[config.mk]
export PLATFORM = ihp-sg13g2
export DESIGN_NAME = mem_access_stage
export DESIGN_NICKNAME = d
export VERILOG_FILES = /design/src/rtl/mem_access_stage.sv
export SDC_FILE = /design/constraint.sdc
export NUM_CORES = 1
export LEC_CHECK = 0
export ABC_AREA = 0
export BUFFER_PORTS_ARGS = -buffer_cell sg13g2_buf_2
export CAP_MARGIN = 20
export CORE_ASPECT_RATIO = 1.75
export CORE_MARGIN = 20
export CORE_UTILIZATION = 48
export CTS_CLUSTER_DIAMETER = 40
export CTS_CLUSTER_SIZE = 7
export DETAILED_ROUTE_END_ITERATION = 10
export PLACE_DENSITY = 0.81
export SYNTH_ARGS = -nofsm -noshare
export SYNTH_HDL_FRONTEND = slang
export SYNTH_SLANG_ARGS = --single-unit
export TNS_END_PERCENT = 20
[constraint.sdc]
create_clock -name clk -period 8.35 [get_ports clk]
set_input_delay 0.835 -clock clk [delete_from_list [all_inputs] [get_ports clk]]
set_output_delay 0.835 -clock clk [all_outputs]
set_load 0.01 [all_outputs]
[src/rtl/mem_access_stage.sv]
// Pipeline MEM stage: req/ack data-memory access, lane steering and load extension.
// Optional misaligned-access trap when MEM_MISALIGN_TRAP_EN is defined.
module mem_access_stage #(
    parameter int TIMEOUT_CYCLES = 16,
    parameter int CNT_W          = 8
) (
    input  logic        clk,
    input  logic        rst,
    input  logic        in_valid,
    input  logic        in_MemRead,
    input  logic        in_MemWrite,
    input  logic        in_RegWrite,
    input  logic [4:0]  in_RegDest,
    input  logic [2:0]  in_funct3,
    input  logic [31:0] alu_result,
    input  logic [31:0] store_data,
    output logic        stall,
    output logic        mem_req,
    output logic        mem_we,
    output logic [31:0] mem_addr,
    output logic [31:0] mem_wdata,
    output logic [3:0]  mem_wstrb,
    input  logic        mem_ack,
    input  logic [31:0] mem_rdata,
    output logic        wb_valid,
    output logic        wb_RegWrite,
    output logic [4:0]  wb_RegDest,
    output logic [31:0] wb_data,
    output logic        bus_err
);

    localparam logic [0:0] IDLE = 1'b0;
    localparam logic [0:0] BUSY = 1'b1;
    localparam logic [CNT_W-1:0] TO_LAST =
        (TIMEOUT_CYCLES > 0) ? CNT_W'(TIMEOUT_CYCLES - 1) : '0;

    logic [0:0]       state;
    logic [CNT_W-1:0] cnt;
    logic [2:0]       r_funct3;
    logic [1:0]       r_off;
    logic [4:0]       r_rd;
    logic             r_regwrite;

    logic [3:0]  st_strb;
    logic [31:0] st_data;
    logic [7:0]  ld_b;
    logic [15:0] ld_h;
    logic [31:0] ld_data;
    logic        to_hit;
    logic        is_mem;
    logic        misalign;

    assign stall  = (state == BUSY);
    assign is_mem = in_MemRead | in_MemWrite;
    assign to_hit = (TIMEOUT_CYCLES != 0) && (cnt == TO_LAST);

`ifdef MEM_MISALIGN_TRAP_EN
    assign misalign =
        ((in_funct3[1:0] == 2'b01) && alu_result[0]) ||
        (in_funct3[1] && (alu_result[1:0] != 2'b00));
`else
    assign misalign = 1'b0;
`endif

    // funct3[1:0] picks the size; 1x codes all behave as a word
    always_comb begin
        st_strb = 4'b1111;
        st_data = store_data;
        case (in_funct3[1:0])
            2'b00: begin
                st_strb = 4'b0001 << alu_result[1:0];
                st_data = {4{store_data[7:0]}};
            end
            2'b01: begin
                st_strb = alu_result[1] ? 4'b1100 : 4'b0011;
                st_data = {2{store_data[15:0]}};
            end
            default: ;
        endcase
    end

    always_comb begin
        ld_b = mem_rdata[7:0];
        case (r_off)
            2'b00: ld_b = mem_rdata[7:0];
            2'b01: ld_b = mem_rdata[15:8];
            2'b10: ld_b = mem_rdata[23:16];
            2'b11: ld_b = mem_rdata[31:24];
            default: ;
        endcase
        ld_h = r_off[1] ? mem_rdata[31:16] : mem_rdata[15:0];
        ld_data = mem_rdata;
        case (r_funct3[1:0])
            2'b00: ld_data = {{24{~r_funct3[2] & ld_b[7]}}, ld_b};
            2'b01: ld_data = {{16{~r_funct3[2] & ld_h[15]}}, ld_h};
            default: ;
        endcase
    end

    always_ff @(posedge clk or posedge rst) begin
        if (rst) begin
            state       <= IDLE;
            cnt         <= '0;
            r_funct3    <= '0;
            r_off       <= '0;
            r_rd        <= '0;
            r_regwrite  <= 1'b0;
            mem_req     <= 1'b0;
            mem_we      <= 1'b0;
            mem_addr    <= '0;
            mem_wdata   <= '0;
            mem_wstrb   <= '0;
            wb_valid    <= 1'b0;
            wb_RegWrite <= 1'b0;
            wb_RegDest  <= '0;
            wb_data     <= '0;
            bus_err     <= 1'b0;
        end else begin
            wb_valid <= 1'b0;
            bus_err  <= 1'b0;
            case (state)
                IDLE: begin
                    if (in_valid) begin
                        if (is_mem && misalign) begin
                            wb_valid    <= 1'b1;
                            wb_RegWrite <= 1'b0;
                            wb_RegDest  <= in_RegDest;
                            wb_data     <= '0;
                            bus_err     <= 1'b1;
                        end else if (is_mem) begin
                            mem_req    <= 1'b1;
                            mem_we     <= in_MemWrite;
                            mem_addr   <= {alu_result[31:2], 2'b00};
                            mem_wdata  <= in_MemWrite ? st_data : '0;
                            mem_wstrb  <= in_MemWrite ? st_strb : 4'b0000;
                            r_funct3   <= in_funct3;
                            r_off      <= alu_result[1:0];
                            r_rd       <= in_RegDest;
                            r_regwrite <= in_RegWrite;
                            cnt        <= '0;
                            state      <= BUSY;
                        end else begin
                            wb_valid    <= 1'b1;
                            wb_RegWrite <= in_RegWrite;
                            wb_RegDest  <= in_RegDest;
                            wb_data     <= alu_result;
                        end
                    end
                end
                BUSY: begin
                    cnt <= cnt + 1'b1;
                    // ack takes priority over a same-cycle timeout
                    if (mem_ack) begin
                        mem_req    <= 1'b0;
                        state      <= IDLE;
                        wb_valid   <= 1'b1;
                        wb_RegDest <= r_rd;
                        if (mem_we) begin
                            wb_RegWrite <= 1'b0;
                            wb_data     <= '0;
                        end else begin
                            wb_RegWrite <= r_regwrite;
                            wb_data     <= ld_data;
                        end
                    end else if (to_hit) begin
                        mem_req     <= 1'b0;
                        state       <= IDLE;
                        wb_valid    <= 1'b1;
                        wb_RegWrite <= 1'b0;
                        wb_RegDest  <= r_rd;
                        wb_data     <= '0;
                        bus_err     <= 1'b1;
                    end
                end
                default: state <= IDLE;
            endcase
        end
    end

endmodule

==> results summary <==
The gate count after technology mapping is 685. The final weighted congestion in routability-driven placement came out at 0.579. Data arrives at the worst endpoint at 2.16 ns.

The number of top-level pins came out at 222. The top cell type's share of synthesized area came out at 52.1%. The largest clock skew in the final design is 0.00772 ns. The startpoint identified for the worst hold timing path is mem_wdata[2]$_DFFE_PP0P_. The global routing stage identified its most utilized layer as Metal2. Detailed routing placed a total of 835 µm of wire on Metal4. The total of warnings raised by yosys came out at 1.

The via density per instance is 6.02. The wire length of the first global-routing pass is 43.2 mm. The width of the chip is 160 µm. The initial utilization of the core area, before any placement, comes to 49.4%. The kind of cell adding the most delay to the critical path is buffers and inverters. For hold timing, the worst endpoint is mem_wdata[2]$_DFFE_PP0P_.

The portion of total power attributed to combinational logic came out at 16.8%. For the pin with the worst max-slew slack, the measured transition is 0.270 ns. The run finished, with violations left. The setup slack of the critical path after layout is 6.43 ns.

The net count of the finished layout came out at 1090. After clock tree synthesis, the clock-pin slew on the worst setup and hold paths is 0.02 ns. The total count of hold-check failures in the final report is 0. The first-pass detailed-route iteration total is 5. The number of buffers added to fix hold violations after cts is 0. The repair_antennas step left the layout with diodes totalling 0.

The worst IR drop on VDD came out at 2.10 mV. The worst setup path is captured at a register. The max-fanout violation count was 1. The register-to-register setup slack came out at 6.63 ns. On the final layout, the worst hold slack is 0.279 ns.

Traced cell by cell, the critical path runs through buf_2, or2_1, nand2b_1, buf_1, buf_1, buf_1, mux2_1. The critical path crosses 7 cells after its start point. The number of buffers inserted during clock tree synthesis is 49. The number of cells on the worst reg-to-reg path came out at 7. The critical path data required time is 8.59 ns. The count of H-tree levels built during CTS came out at 5. The Metal3 track demand over resource in global routing is 16.0%. The clock network burns 35.6% of the power. The worst-case headroom to the max-slew limit is 89.2%. The total wirelength of the detailed-routed design is 29.1 mm. The number of placement rows came out at 54. The vias after detailed routing came out at 5885. The sum of buffers and inverters on the critical path is 4. The leakage power figure came out at 0.677 µW. Setup repair after global routing left no endpoint under its margin.

For this run, design rule violations remaining after detail routing come to 0. The sink count of the clock tree came out at 128. The mean post-synth cell area is 17.6 µm². The final-report max-slew violation count came to 0. The master cell of the clock root buffer is buf_8. The remaining antenna violation count is 0. The worst hold path depth came out at 2. The first element of the critical path is in_MemWrite.

The final total power came out at 2220 µW. Relative to the synthesized area, the layout overhead comes to 27.2%. The number of maximum-capacitance constraint violations came out at 0.

The largest net degree at the start of global routing is 17. Counting stages on the worst path, the most repeated cell is buf_1. The ratio of final minimum period to clock period is 22.9%.

For this run, the slowest stage of the critical path takes 0.27 ns. The number of tap instances is 0. After detailed routing, the average wire length per cell comes to 29.8 µm.

Global routing used 24.0% of the available Metal2 tracks. The HPWL reported at the end of detailed placement is 23.7 mm. The residual overflow from global routing is 0.

After detailed routing, the wire length on Metal2 is 14.7 mm. The power per standard cell area is 145 nW/µm². The synthesized design spends more area on one cell type than any other, namely dfrbpq_1.

The part of the power in registers came out at 47.6%. The area of the mapped netlist is 12000 µm². The number of global-route vias before repair is 5949. The distinct cell type count after synthesis came out at 35. In this run the post-CTS setup repair buffer count came out at 0. The post-placement worst setup slack came out at 6.06 ns.

The total area inside the core boundary comes to 24400 µm². In this run the critical register-to-register path is launched from stall$_DFF_PP0_. Of the total power, the share spent switching nets is 21.4%. The number of fillers in the final layout is 1271. The checks that failed: max-fanout violations. The Metal4 capacity usage during global routing is 0.0458%. The worst register-to-register path ends at mem_addr[21]$_DFFE_PP0P_. Summed over all nets, wire length on Metal3 after detailed routing comes to 13.5 mm. The proportion of layout cells with a drive suffix above 1 is 29.2%. TritonCTS built the clock tree. Clock latency on the worst-skew pair, taken at its later pin, is 0.36 ns. The number of register bits inferred by synthesis came out at 128. No sink is reached through more buffers than the 3 on the longest clock path. STA classifies the critical path startpoint as a primary input.

The dominant synthesized flop cell is dfrbpq_1. The final critical delay including setup and external delays came out at 1.92 ns. The initial detailed-routing violation count is 371. Yosys attributes the largest share of cell area to dfrbpq_1, mux2_1, o21ai_1. After clock tree synthesis, the repair step resized 0 gates. The count of buffers inserted at the top-level ports came out at 219. The final-layout setup total negative slack is 0 ns. The sequential-to-total area share from yosys stat is 52.1%. The cell with the biggest individual delay on the critical path is buf_1. In the global route stage, overall resource usage came out at 9.77%. The floorplan step defined a die boundary enclosing 39900 µm². The count of final setup violators is 0. The kind of path behind the tightest hold check is reg -> reg. The critical path is of the in -> reg type. The peak fanout along the critical path is 8. The cell internal power dissipation is 1740 µW. The analysis attributes to net switching a power of 474 µW.

The die height is 250 µm. Static timing analysis puts the maximum clock frequency at 522 MHz. The number of antenna violations at the first check in global routing is 0.
## worst min-delay path: cells and delay by family (launching register included)
kind | cells | cell delay, ns
flops | 1 | 0.17
simple gates | 1 | 0.04
compound gates | 1 | 0.04
## power by group through the flow
| stage | sequential [µW] | clock [µW] | combinational, µW |
|---|---|---|---|
| detailed placement | 1060 | 0 | 374 |
| floorplan | 1080 | 0 | 198 |
| finish | 1060 | 790 | 373 |
| global placement | 1060 | 0 | 367 |
| CTS | 1060 | 793 | 376 |
| global route | 1070 | 820 | 410 |
## cell usage after synthesis, types with 2 or more instances
| cell | n |
|---|---|
| o21ai_1 | 117 |
| nor2_1 | 15 |
| mux2_1 | 64 |
| nor3_1 | 8 |
| nand2b_1 | 3 |
| buf_8 | 17 |
| a21o_1 | 4 |
| nand2_1 | 47 |
| a21oi_1 | 28 |
| and2_1 | 23 |
| buf_1 | 14 |
| nand2b_2 | 2 |
| nor2b_2 | 2 |
| a22oi_1 | 61 |
| or2_1 | 3 |
| buf_4 | 6 |
| inv_1 | 75 |
| nand3_1 | 18 |
| a21oi_2 | 6 |
| buf_2 | 19 |
| dfrbpq_1 | 128 |
| nor2b_1 | 11 |
| nand2_2 | 2 |
## stage by stage
step                std cells  util [%]  area [µm²]
finish                    977      62.8       15300
detailed placement        928      56.6       13800
CTS                       977      62.8       15300
global route              977      62.8       15300
global placement          928      56.6       13800
floorplan                 686         -       12000
## cell usage in the layout (no fill, tap or decap), types with 3 or more instances in the layout
cell / Yosys / layout
buf_2: 19 / 219
dfrbpq_1: 128 / 128
o21ai_1: 117 / 117
buf_1: 14 / 80
inv_1: 75 / 75
mux2_1: 64 / 64
a22oi_1: 61 / 61
nand2_1: 47 / 47
buf_8: 17 / 33
a21oi_1: 28 / 28
and2_1: 23 / 23
nand3_1: 18 / 18
buf_16: 1 / 16
nor2_1: 15 / 15
nor2b_1: 11 / 11
nor3_1: 8 / 8
a21oi_2: 6 / 6
a21o_1: 4 / 4
or2_1: 3 / 3
nand2b_1: 3 / 3
## kinds of logic after synthesis
kind of cell	synth area share (%)
mux	9.64
buf+inv	10.1
flops	52.1
xor+xnor	0.121
simple gates	10.2
compound gates	17.8
other cells	0.0603
## final cells by class
| cell class | instances | area [µm²] | area share, % |
|---|---|---|---|
| flip-flops and latches | 128 | 6270 | 40.9 |
| repair buffers | 299 | 2570 | 16.8 |
| tie cells | 2 | 14.5 | 0.0948 |
| multi-input cells | 424 | 4550 | 29.7 |
| clock buffers | 49 | 1500 | 9.82 |
| inverters | 75 | 408 | 2.67 |
## state kept, by name, summed over array words and instances, names as in the netlist
signal       count
r_regwrite       1
mem_addr        30
bus_err          1
mem_wdata       32
wb_RegDest       5
r_funct3         3
mem_we           1
wb_valid         1
wb_data         32
mem_wstrb        4
wb_RegWrite      1
cnt              8
r_rd             5
stall            1
r_off            2
mem_req          1
## worst max path at each step
stage / endpoint / slack (ns)
3_5_place_dp: mem_addr[23]$_DFFE_PP0P_ / 6.06
3_3_place_gp: mem_addr[19]$_DFFE_PP0P_ / 6.12
4_1_cts: mem_addr[21]$_DFFE_PP0P_ / 6.45
6_report: mem_addr[21]$_DFFE_PP0P_ / 6.43
2_1_floorplan: bus_err$_DFF_PP0_ / 5.12
5_1_grt: mem_addr[2]$_DFFE_PP0P_ / 6.36
## routing by layer
layer   vias up  part of all wire [%]
Metal5        -                 0.041
Metal4        4                   2.9
Metal3      181                    46
Metal2     2657                    51
Metal1     3043                     -
Power figures use the tool's default switching activity.
